**src/rtl/pos_ctrl_pkg.sv**
```systemverilog
// Shared types and constants for the cell position RAM access controller.
package pos_ctrl_pkg;

  // Width of the id carried in a read tag; bounds the addressable RAM depth.
  localparam int TAG_ID_W = 8;

  // RAM word that holds the particle count of the cell.
  localparam logic [TAG_ID_W-1:0] COUNT_ADDR = '0;

  typedef enum logic [2:0] {
    IDLE,
    RD_CNT,
    WAIT_CNT,
    STREAM,
    DRAIN,
    DONE
  } ctrl_state_t;

  // Travels alongside each read until its data returns from the RAM.
  typedef struct packed {
    logic                valid;
    logic                is_count;
    logic [TAG_ID_W-1:0] id;
  } rd_tag_t;

endpackage

```
**src/rtl/pos_rd_tag_pipe.sv**
```systemverilog
// Read-tag delay line matching the RAM read latency, with an empty flag.
module pos_rd_tag_pipe
  import pos_ctrl_pkg::*;
#(
  parameter int RD_LATENCY = 2
) (
  input  logic    clk,
  input  logic    rst_n,
  input  rd_tag_t tag_in,
  output rd_tag_t tag_out,
  output logic    empty
);

  rd_tag_t stage [RD_LATENCY];

  // Shift tags one stage per cycle; reset discards reads still in flight.
  always_ff @(posedge clk or negedge rst_n) begin
    if (!rst_n) begin
      for (int i = 0; i < RD_LATENCY; i++) stage[i] <= '0;
    end else begin
      stage[0] <= tag_in;
      for (int i = 1; i < RD_LATENCY; i++) stage[i] <= stage[i-1];
    end
  end

  assign tag_out = stage[RD_LATENCY-1];

  // Pipe is empty when no stage holds an outstanding read.
  always_comb begin
    empty = 1'b1;
    for (int i = 0; i < RD_LATENCY; i++) begin
      if (stage[i].valid) empty = 1'b0;
    end
  end

endmodule

```
**src/rtl/pos_cell_access_ctrl.sv**
```systemverilog
// Single-port cell position RAM sequencer: streams a cell's particles to the
// force side while arbitrating motion-update writes with bounded priority.
module pos_cell_access_ctrl
  import pos_ctrl_pkg::*;
#(
  parameter int DATA_WIDTH   = 96,
  parameter int ADDR_WIDTH   = 8,
  parameter int PARTICLE_NUM = 220,
  parameter int RD_LATENCY   = 2,
  parameter int STARVE_LIMIT = 4
) (
  input  logic                  clk,
  input  logic                  rst_n,
  input  logic                  rd_start,
  output logic                  rd_busy,
  output logic                  rd_done,
  output logic                  out_valid,
  output logic [DATA_WIDTH-1:0] out_data,
  output logic [ADDR_WIDTH-1:0] out_id,
  output logic                  out_last,
  input  logic                  wr_valid,
  input  logic [ADDR_WIDTH-1:0] wr_addr,
  input  logic [DATA_WIDTH-1:0] wr_data,
  output logic                  wr_ready,
  output logic [ADDR_WIDTH-1:0] mem_address,
  output logic [DATA_WIDTH-1:0] mem_data,
  output logic                  mem_rden,
  output logic                  mem_wren,
  input  logic [DATA_WIDTH-1:0] mem_q
);

  localparam int SW = $clog2(STARVE_LIMIT + 1);

  ctrl_state_t           state, state_nx;
  logic [ADDR_WIDTH-1:0] count, next_addr, rd_addr, cnt_clamped;
  logic [SW-1:0]         starve_cnt;
  logic                  rd_pending, wr_grant, wr_in_range, rd_issue;
  logic                  cnt_ret, data_ret, tag_empty;
  rd_tag_t               tag_in, tag_ret;

  pos_rd_tag_pipe #(.RD_LATENCY(RD_LATENCY)) u_tag_pipe (
    .clk     (clk),
    .rst_n   (rst_n),
    .tag_in  (tag_in),
    .tag_out (tag_ret),
    .empty   (tag_empty)
  );

  assign rd_pending  = (state == RD_CNT) || (state == STREAM);
  // Gated by rst_n so the port is quiet while reset is held.
  assign wr_ready    = rst_n & ~(rd_pending & (starve_cnt == SW'(STARVE_LIMIT)));
  assign wr_grant    = wr_valid & wr_ready;
  assign wr_in_range = 32'(wr_addr) < 32'(PARTICLE_NUM);
  // A granted write owns the port even when it is dropped as out of range.
  assign rd_issue    = rd_pending & ~wr_grant;
  assign rd_addr     = (state == RD_CNT) ? ADDR_WIDTH'(COUNT_ADDR) : next_addr;
  assign cnt_ret     = tag_ret.valid & tag_ret.is_count;
  assign data_ret    = tag_ret.valid & ~tag_ret.is_count;
  assign cnt_clamped = (32'(mem_q[ADDR_WIDTH-1:0]) > 32'(PARTICLE_NUM - 1))
                       ? ADDR_WIDTH'(PARTICLE_NUM - 1) : mem_q[ADDR_WIDTH-1:0];
  assign rd_busy     = (state != IDLE);
  assign rd_done     = (state == DONE);

  // Next-state, RAM port mux and read-tag generation.
  always_comb begin
    state_nx    = state;
    mem_address = '0;
    mem_data    = '0;
    mem_rden    = 1'b0;
    mem_wren    = 1'b0;
    tag_in      = '0;
    case (state)
      IDLE:     if (rd_start) state_nx = RD_CNT;
      RD_CNT:   if (rd_issue) state_nx = WAIT_CNT;
      WAIT_CNT: if (cnt_ret) state_nx = (cnt_clamped == '0) ? DONE : STREAM;
      STREAM:   if (rd_issue && (next_addr == count)) state_nx = DRAIN;
      DRAIN:    if (tag_empty) state_nx = DONE;
      DONE:     state_nx = IDLE;
      default:  state_nx = IDLE;
    endcase
    if (wr_grant && wr_in_range) begin
      mem_wren    = 1'b1;
      mem_address = wr_addr;
      mem_data    = wr_data;
    end else if (rd_issue) begin
      mem_rden    = 1'b1;
      mem_address = rd_addr;
    end
    if (rd_issue) begin
      tag_in.valid    = 1'b1;
      tag_in.is_count = (state == RD_CNT);
      tag_in.id       = TAG_ID_W'(rd_addr);
    end
  end

  // State, latched count, read address and write-starvation counter.
  always_ff @(posedge clk or negedge rst_n) begin
    if (!rst_n) begin
      state      <= IDLE;
      count      <= '0;
      next_addr  <= '0;
      starve_cnt <= '0;
    end else begin
      state <= state_nx;
      if (state == WAIT_CNT && cnt_ret) begin
        count     <= cnt_clamped;
        next_addr <= ADDR_WIDTH'(1);
      end else if (state == STREAM && rd_issue) begin
        next_addr <= next_addr + ADDR_WIDTH'(1);
      end
      if (rd_pending && wr_grant) starve_cnt <= starve_cnt + SW'(1);
      else                        starve_cnt <= '0;
    end
  end

  // Register returning particle data; data/id hold when no new word arrives.
  always_ff @(posedge clk or negedge rst_n) begin
    if (!rst_n) begin
      out_valid <= 1'b0;
      out_data  <= '0;
      out_id    <= '0;
      out_last  <= 1'b0;
    end else if (data_ret) begin
      out_valid <= 1'b1;
      out_data  <= mem_q;
      out_id    <= ADDR_WIDTH'(tag_ret.id);
      out_last  <= (ADDR_WIDTH'(tag_ret.id) == count);
    end else begin
      out_valid <= 1'b0;
      out_last  <= 1'b0;
    end
  end

endmodule

```
**config.mk**
```make
export PLATFORM = ihp-sg13g2
export DESIGN_NAME = pos_cell_access_ctrl
export DESIGN_NICKNAME = d
export VERILOG_FILES = /design/src/rtl/pos_ctrl_pkg.sv /design/src/rtl/pos_rd_tag_pipe.sv /design/src/rtl/pos_cell_access_ctrl.sv
export SDC_FILE = /design/constraint.sdc
export NUM_CORES = 1
export LEC_CHECK = 0
export BUFFER_PORTS_ARGS = -buffer_cell sg13g2_buf_2
export CORE_ASPECT_RATIO = 0.7
export CORE_MARGIN = 24
export CORE_UTILIZATION = 42
export DETAILED_ROUTE_END_ITERATION = 8
export PLACE_DENSITY_LB_ADDON = 0.12
export RECOVER_POWER = 100
export SYNTH_ARGS = -nofsm -noshare
export SYNTH_HDL_FRONTEND = slang
export SYNTH_SLANG_ARGS = --single-unit
```
**constraint.sdc**
```tcl
create_clock -name clk -period 1.6 [get_ports clk]
set_clock_uncertainty 0.05 [all_clocks]
set_input_delay 0.48 -clock clk [delete_from_list [all_inputs] [get_ports clk]]
set_output_delay 0.48 -clock clk [all_outputs]
set_load 0.005 [all_outputs]
```
==> results of run 1 <==
layout make-up:
cell class | count | area [sq um]
fillers | 1345 | 10000
inverters | 12 | 65.3
clock buffers | 49 | 1500
repair buffers | 526 | 5330
multi-input cells | 327 | 4160
clock inverters | 12 | 65.3
flip-flops and latches | 148 | 7250
routing by layer:
layer	up-vias	track usage
Metal1	2979	-
Metal3	56	0.153
Metal4	0	0
Metal2	2646	0.247
Metal5	-	0
worst reg2reg max path, stage by stage, from the launching register on:
cell and delay (ps):
dfrbpq_1 240, nor2b_1 120, buf_1 200, buf_1 230, buf_1 260, mux2_1 220
sequential cells by signal, summed over array words and instances (netlist names):
name,flops
next_addr,8
u_tag_pipe.stage,10
out_valid,1
count,8
out_data,96
out_last,1
starve_cnt,3
out_id,8
u_tag_pipe.tag_out,10
state,3
worst paths after layout:
check | from | endpoint
max | state[0] | mem_data[31]
min | u_tag_pipe.stage[16] | u_tag_pipe.tag_out[6]
max reg2reg | u_tag_pipe.tag_out[9] | out_data[48]
min reg2reg | u_tag_pipe.stage[16] | u_tag_pipe.tag_out[6]
max in group asynchronous | rst_n | count[1]
min in group asynchronous | rst_n | out_data[33]
Yosys cell counts, drive strengths merged:
cell	n
xnor2	3
nand3	8
a21o	10
nor4	5
buf	35
nand3b	1
o21ai	4
a21oi	8
inv	12
dfrbpq	148
and4	5
nor2	16
and3	1
mux2	108
nand2b	3
nor3	2
xor2	20
or2	1
a22oi	6
nand4	6
nand2	7
and2	109
nor2b	4
metrics by stage:
| stage | power, mW | util | setup slack, ps | std cells | instance area (sq um) |
|---|---|---|---|---|---|
| final | 16.4 | 0.647 | -319 | 1074 | 18400 |
| after global routing | 17.1 | 0.647 | -410 | 1074 | 18400 |
| after CTS | 16.5 | 0.639 | -291 | 1067 | 18100 |
| after detailed placement | 12.1 | 0.570 | -230 | 1000 | 16200 |
| after global placement | 11.9 | 0.570 | -196 | 1000 | 16200 |
| after floorplan | 10.1 | - | -89.5 | 522 | 12200 |
what timing repair did:
action,CTS,global route
gates resized for setup,21,31
setup endpoints to repair,106,109
pin swaps,58,22
setup buffers,7,10
where the power goes:
part           switching [mW]  internal, mW
combinational            1.64          2.55
sequential              0.646          7.26
clock                    1.28          2.98
kinds of logic after synthesis:
group,count (synthesis),synth area share
buf+inv,47,0.0628
flops,148,0.596
mux,108,0.161
xor+xnor,23,0.0274
simple gates,168,0.127
compound gates,28,0.0253
==> impl_results.md, run 1 <==
* Status: finished with violations
* Failing checks: max-fanout violations, negative setup slack
* Vert. Die Dim at 190 microns
* Iter 0 DRT Violations at about 240
* WL Metal2 at approximately 21000 microns
* Worst reg2reg path depth at 5
* Tmin final at around 1900 ps
* First-pass GRT wire length at between 50000 and 60000 microns
* DR WL Metal3 at between 15000 and 20000 microns
* Inserted Diodes at 0
* Reg-to-reg setup timing slack at approximately 150 ps
* Detailed Place HPWL at 30900 microns
* Io pins at ~420
* Worst hold margin at 141 ps
* Fin nets at about 1300
* Core Rows at 37
* Data required time at the worst endpoint at 1070 ps
* Startpoint Class: register
* Core area at approximately 28000 sq um
* Worst hold stages at 0
* Number of antenna-violating nets in the routed design at 0
* Post-synth top area cell: dfrbpq_1
* Levels on crit path at 10
* Hold-fix buffers, CTS at 0
* Crit path max fanout at 5
* Via density at approximately 5.3
* Synthesized area per cell at between 20 and 25 sq um
* Initial DRT Pass Iterations at 4
* Top Metal Used: Metal4
* Commonest cells after routing, fill and taps aside: buf_2 (423), dfrbpq_1 (147), and2_1 (108), mux2_1 (108), buf_1 (76)
* Die Width at 251 microns
* Tcrit/Tclk final at 1.20
* Post-synthesis cell type count at 30
* Worst EP arrival at roughly 1400 ps
* Area grow syn2layout at 51.1%
* CTS root buf: buf_8
* Max Cap Viol at 0
* Initial Utilization at 0.428
* Tapcells at 0
* CTS H-tree lvls at 5
* CTS clk-pin slew, worst paths at ~30 ps
* Grt total ovfl at 0
* Max clock buf depth at 3
* Cell Pwr Density at roughly 890 nW/um^2
* Dominant cells by area after synthesis: dfrbpq_1 (60%), mux2_1 (16%), and2_1 (8.1%)
* Post-Synthesis Cell Area at approximately 12000 sq um
* Final setup fails at approximately 110
* Hold crit path type: register to register
* Synth warn at 1
* Global-route usage over all layers at 0.0974
* Max-slew violations at 0
* Worst Setup Slack, final at -319 ps
* VDD IR max at approximately 0.018 V
* Metal4 wire len at about 360 microns
* Worst Max-Slew Pin Slew at 282 ps
* Worst path cell trace: nor2b_2 -> nand3_1 -> nand3_1 -> a21oi_2 -> buf_8 -> buf_16 -> buf_16 -> buf_16 -> and2_1 -> buf_2
* Largest net degree at the start of global routing at 17
* Crit path largest cell delay at 170 ps
* Synth top area share at 0.596
* Slew HR at 0.887
* Max Freq at 521 MHz
* Synthesized instance count at 522
* Kind of cell adding the most delay to the critical path: buffers and inverters
* Final GP Congestion at ~0.63
* Final hold violation count at 0
* Number of global-route vias before repair at 6163
* Vias post-DR at roughly 5700
* Critical path type: register to output port
* Crit. End Element: output port
* Syn Nets at between 700 and 800
* Sum Neg Setup Slack at -28450 ps
* IO Port Bufs at between 400 and 500
* Post-route DRC at 0
* Total CTS buffers at 49
* CP max-delay cell: dfrbpq_1
* Final WL at between 30000 and 40000 microns
* Die area at 47900 sq um
* Pleak at a little over 800 nW
* Yosys reg bits at ~150
* Crit path top cell by count: buf_16
* Initial antenna violation count at 0
* Wirelength per Cell at about 34 microns
* RSZ-0062 raised after global routing: yes
* Layout cell share with drive strength beyond 1 at 0.474
* Post-synthesis sequential area ratio at 0.596
* Clk sinks at between 100 and 150
* Worst skew pair latency at 360 ps
* Most common cell after layout, fill and taps aside: buf_2
* TritonCTS clock tree: done
* Buf/Inv on CP at 5
* Max-fanout violation count at 1
(Power assumes the default switching activity.)
==> run 2: changes to the inputs <==
--- a/config.mk
+++ b/config.mk
@@ -6,9 +6,11 @@
 export NUM_CORES = 1
 export LEC_CHECK = 0
 export BUFFER_PORTS_ARGS = -buffer_cell sg13g2_buf_2
+export CELL_PAD_IN_SITES_DETAIL_PLACEMENT = 0
+export CELL_PAD_IN_SITES_GLOBAL_PLACEMENT = 1
 export CORE_ASPECT_RATIO = 0.7
 export CORE_MARGIN = 24
-export CORE_UTILIZATION = 42
+export CORE_UTILIZATION = 32
 export DETAILED_ROUTE_END_ITERATION = 8
 export PLACE_DENSITY_LB_ADDON = 0.12
 export RECOVER_POWER = 100
==> run 2 against run 1 <==
Effect of this change: count of clock-buffer cells in the layout unchanged; worst hold slack worse by 2.5 ps; die area rose by 24%; critical path type unchanged; utilization shrank 16 points; the flow still finishes with violations (max-fanout violations, negative setup slack); routed wire length rose by 0.99%.
==> impl_results.md, run 2 (synthesis results as in run 1) <==
* Status: finished with violations
* Failing checks: max-fanout violations, negative setup slack
* Worst reg2reg path depth at 5
* Worst Max-Slew Pin Slew at 280 ps
* Register share of total power at 0.483
* CTS H-tree lvls at 5
* Biggest register: out_data
* Power, Total at 16.3 mW
* Fin nets at between 1000 and 1500
* Via density at 5.24
* Layout Utilization at 0.488
* Tcrit/Tclk final at 1.17
* Final hold violation count at 0
* Post-route DRC at 0
* DP Area at 16200 sq um
* Pleak at roughly 1300 nW
* Data required time at the worst endpoint at around 1100 ps
* Initial DRT Pass Iterations at 4
* Clock share of power at 0.263
* Io pins at around 420
* Tapcells at 0
* Worst Setup Slack, final at -280 ps
* Layout cell share with drive strength beyond 1 at 0.475
* Crit. End Element: output port
* Global-route usage over all layers at 0.0795
* Total CTS buffers at a little under 50
* Core area at roughly 37000 sq um
* Vert. Die Dim at 211 microns
* Fin area at around 18000 sq um
* Vias post-DR at between 5000 and 6000
* Max-fanout violation count at 1
* Combinational share of power at 0.254
* Iter 0 DRT Violations at roughly 190
* Number of antenna-violating nets in the routed design at 0
* Most common cell after layout, fill and taps aside: buf_2
* Crit path max fanout at 8
* Commonest cells after routing, fill and taps aside: buf_2 (429), dfrbpq_1 (148), mux2_1 (108)
* Die Width at about 280 microns
* Net Sw Frac at 0.217
* Initial Utilization at 0.329
* Detailed Place HPWL at approximately 31000 microns
* Pre-CTS WS at -251 ps
* Internal power at about 13 mW
* Reg-to-reg setup timing slack at 250 ps
* Cell Pwr Density at roughly 900 nW/um^2
* Slew HR at 0.889
* Startpoint Class: register
* Initial antenna violation count at 0
* First-pass GRT wire length at 52100 microns
* CTS root buf: buf_8
* Die area at 59300 sq um
* Core Rows at 42
* Final setup fails at approximately 110
* TritonCTS clock tree: done
* Max clock buf depth at 3
* Worst skew pair latency at 360 ps
* Worst hold stages at 0
* VDD IR max at ~0.0089 V
* IO Port Bufs at around 420
* Final WL at 37100 microns
* Tmin final at about 1900 ps
* Max Freq at around 530 MHz
* Area grow syn2layout at 48.3%
* CTS clk-pin slew, worst paths at ~30 ps
* Wirelength per Cell at 34.7 microns
* RSZ-0062 raised after global routing: yes
* Hold-fix buffers, CTS at 0
* Largest net degree at the start of global routing at 17
* Net switching power at around 3.5 mW
* Hold crit path type: register to register
* Max Cap Viol at 0
* Max-slew violations at 0
* Max reg flops at 96
* Clk sinks at about 150
* Inserted Diodes at 0
* Critical path type: register to output port
* Grt total ovfl at 0
* Number of global-route vias before repair at around 6200
* Worst EP arrival at 1350 ps
* Final GP Congestion at 0.579
run 2: changes by cell type in the layout (fill, tap and decap cells not counted), sizes merged:
cell	before	now
buf	575	570
run 2: power groups by stage:
stage / combinational, mW / clock, mW / sequential (mW)
2_1_floorplan: 2.28 / 0 / 7.78
3_3_place_gp: 4.18 / 0 / 7.90
3_5_place_dp: 4.15 / 0 / 7.91
4_1_cts: 4.22 / 4.34 / 7.89
5_1_grt: 4.53 / 4.50 / 8.02
6_report: 4.14 / 4.28 / 7.87
run 2: timing repair:
action | in CTS | in global routing
setup buffers | 11 | 3
resized for setup | 12 | 21
setup endpoints to repair | 108 | 109
pin swaps | 28 | 17
hold endpoints to repair | 0 | 0
run 2: critical path, cell delays in order, from the launching register on:
cell and delay [ps]:
dfrbpq_1 170, nor2b_2 90, nand3_1 50, nand3_1 130
a21oi_2 110, buf_8 120, buf_16 80, buf_16 70
and2_1 90, buf_2 80
run 2: metal layers:
layer	global-route usage	routed length [microns]	vias up
Metal1	-	-	2960
Metal3	0.119	14800	39
Metal4	0	207	0
Metal2	0.208	22100	2600
Metal5	0	0	-
run 2: worst paths after layout:
kind                                        from                     to
min in group asynchronous                  rst_n           out_data[26]
max in group asynchronous                  rst_n              out_id[4]
setup / recovery                        state[0]           mem_data[90]
hold / removal              u_tag_pipe.stage[15]  u_tag_pipe.tag_out[5]
setup reg to reg           u_tag_pipe.tag_out[9]           out_data[38]
hold reg to reg             u_tag_pipe.stage[15]  u_tag_pipe.tag_out[5]
run 2: layout make-up:
type	count	area, sq um
Clock buffer	49	1500
Clock inverter	12	65.3
Multi-Input combinational cell	327	4160
Fill cell	2146	18900
Inverter	12	65.3
Sequential cell	148	7250
Timing Repair Buffer	521	5000
run 2: metrics by stage:
stage	hold WS (ps)	TNS, ps	cells
2_1_floorplan	134	-113	522
3_3_place_gp	134	-28060	1000
3_5_place_dp	134	-27960	1000
4_1_cts	124	-32960	1070
5_1_grt	133	-40720	1069
6_report	139	-26420	1069
==> run 3: changes to the inputs <==
--- a/config.mk
+++ b/config.mk
@@ -12,8 +12,10 @@
 export CORE_MARGIN = 24
 export CORE_UTILIZATION = 32
 export DETAILED_ROUTE_END_ITERATION = 8
+export GPL_TIMING_DRIVEN = 0
 export PLACE_DENSITY_LB_ADDON = 0.12
 export RECOVER_POWER = 100
+export SETUP_SLACK_MARGIN = 0.1
 export SYNTH_ARGS = -nofsm -noshare
 export SYNTH_HDL_FRONTEND = slang
 export SYNTH_SLANG_ARGS = --single-unit
==> run 3 against run 2 <==
Effect of this change: the run still ends with max-fanout violations, negative setup slack unresolved; via count increased by 2.6%; sequential cell count did not move; routed wire length up 4.6%; sequential power fell by 0.8%; combinational power grew 6.3%; cell count grew 1.2%; utilization grew 2.1 points; count of clock-buffer cells in the layout unchanged; clock power hardly changed; sequential share of layout area decreased by 1.6 points; setup slack got worse by 480 ps; worst hold slack improved by 1.8 ps.
==> impl_results.md, run 3 (synthesis results as in run 1) <==
* Status: finished with violations
* Failing checks: max-fanout violations, negative setup slack
* Max clock buf depth at 3
* Cell Pwr Density at around 880 nW/um^2
* Clk sinks at between 100 and 150
* Die area at about 59000 sq um
* Worst EP arrival at 1830 ps
* Grt total ovfl at 0
* Via density at ~5.3
* VDD IR max at 0.0207 V
* Die Width at ~280 microns
* CTS H-tree lvls at 5
* Critical path type: register to output port
* CTS clk-pin slew, worst paths at about 30 ps
* RSZ-0062 raised after global routing: yes
* Vias post-DR at roughly 5700
* Iter 0 DRT Violations at between 200 and 250
* Number of global-route vias before repair at roughly 6500
* Final GP Congestion at roughly 0.66
* Net Sw Frac at 0.217
* Crit path max fanout at 2
* Net switching power at 3.58 mW
* Hold crit path type: register to register
* Most common cell after layout, fill and taps aside: buf_2
* Tcrit/Tclk final at 1.48
* Final setup fails at 110
* Register share of total power at 0.474
* TritonCTS clock tree: done
* Placed cells at roughly 1000
* Wirelength per Cell at around 36 microns
* Biggest register: out_data
* Worst Max-Slew Pin Slew at between 200 and 300 ps
* Data required time at the worst endpoint at between 1000 and 1500 ps
* Final WL at 38800 microns
* Max reg flops at 96
* Worst path cell trace: buf_16 -> nor2b_2 -> buf_8 -> buf_16 -> nand3_1 -> nand3_1 -> buf_1 -> buf_1 -> buf_1 -> buf_1 -> buf_1 -> buf_1 -> buf_1 -> buf_1 -> buf_1 -> buf_2 -> and2_2 -> buf_8
* Crit path top cell by count: buf_1
* Core Rows at 42
* Initial Utilization at 0.329
* Fin area at around 19000 sq um
* IO Port Bufs at around 420
* Max-fanout violation count at 1
* Crit path largest cell delay at 190 ps
* Area grow syn2layout at 54.7%
* Layout cell share with drive strength beyond 1 at 0.433
* Power, Total at approximately 16 mW
* Worst hold margin at 140 ps
* Startpoint Class: register
* Initial antenna violation count at 0
* Combinational share of power at 0.267
* Tapcells at 0
* Fin nets at around 1300
* Hold-fix buffers, CTS at 0
* CP max-delay cell: dfrbpq_2
* Number of antenna-violating nets in the routed design at 0
* First-pass GRT wire length at 54500 microns
* Internal power at around 13 mW
* Pleak at 1300 nW
* Crit. End Element: output port
* Worst Setup Slack, final at -761 ps
* Buf/Inv on CP at 14
* Slew HR at 0.900
* Io pins at around 420
* Max Cap Viol at 0
* Max-slew violations at 0
* Max Freq at ~420 MHz
* Vert. Die Dim at around 210 microns
* Inserted Diodes at 0
* DP Area at ~16000 sq um
* Core area at 37000 sq um
* Largest net degree at the start of global routing at 17
* CTS root buf: buf_8
* Commonest cells after routing, fill and taps aside: buf_2 (366), dfrbpq_1 (146), buf_1 (125)
* Global-route usage over all layers at 0.0837
* Post-route DRC at 0
* Worst skew pair latency at roughly 370 ps
* Final Non-Filler Cells at approximately 1100
* Total CTS buffers at 49
* Final hold violation count at 0
* Initial DRT Pass Iterations at 4
* Detailed Place HPWL at around 33000 microns
* Clock share of power at 0.260
* Tmin final at 2360 ps
* Kind of cell adding the most delay to the critical path: buffers and inverters
run 3: cell types whose count changed in the layout (fill, tap and decap cells not counted):
cell / delta
nor2_1: -1
nand2_1: +1
buf_1: +54
buf_8: +2
buf_16: +20
and3_1: -1
and2_1: +1
buf_2: -63
nor2_2: +1
dfrbpq_2: +2
dfrbpq_1: -2
nand2_2: -1
and2_2: -1
and3_2: +1
run 3: final timing paths:
kind | startpoint | endpoint | slack, ps | cells after the start
setup / recovery | state[2] | mem_rden | -760 | 18
setup reg to reg | state[2] | u_tag_pipe.stage[18] | -120 | 19
min in group asynchronous | rst_n | u_tag_pipe.stage[16] | 250 | 1
hold reg to reg | u_tag_pipe.stage[14] | u_tag_pipe.tag_out[4] | 140 | 0
max in group asynchronous | rst_n | count[3] | 380 | 5
hold / removal | u_tag_pipe.stage[14] | u_tag_pipe.tag_out[4] | 140 | 0
run 3: cell type report:
| class | instances | area (sq um) |
|---|---|---|
| Sequential cell | 148 | 7250 |
| Multi-Input combinational cell | 327 | 4160 |
| Timing Repair Buffer | 499 | 4970 |
| Buffer | 35 | 804 |
| Clock buffer | 49 | 1500 |
| Fill cell | 2110 | 18100 |
| Inverter | 12 | 65.3 |
| Clock inverter | 12 | 65.3 |
run 3: repair_timing:
action,4_1_cts,5_1_grt
cloned,0,0
endpoints found under the hold margin,0,0
pin swaps,4,59
setup buffers,20,7
resized for setup,59,43
setup endpoints to repair,169,143
run 3: layer usage:
layer / routed length (microns) / global-route usage / up-vias
Metal3: 16900 / 0.134 / 40
Metal1: - / - / 3008
Metal4: 478 / 0.00180 / 0
Metal5: 0 / 0 / -
Metal2: 21500 / 0.206 / 2695
run 3: metrics by stage:
step | setup WS, ps | utilization | setup TNS, ps
floorplan | -89.5 | - | -113
global placement | -2030 | 0.432 | -400470
detailed placement | -1620 | 0.443 | -153850
CTS | -712 | 0.497 | -64780
global route | -907 | 0.509 | -82670
finish | -761 | 0.509 | -63870
run 3: power groups by stage:
stage               Combinational (mW)  Clock [mW]  Sequential, mW
finish                            4.40        4.28            7.81
global placement                  4.23           0            7.86
floorplan                         2.28           0            7.78
CTS                               4.55        4.34            7.84
global route                      4.80        4.52            7.95
detailed placement                4.32           0            7.87
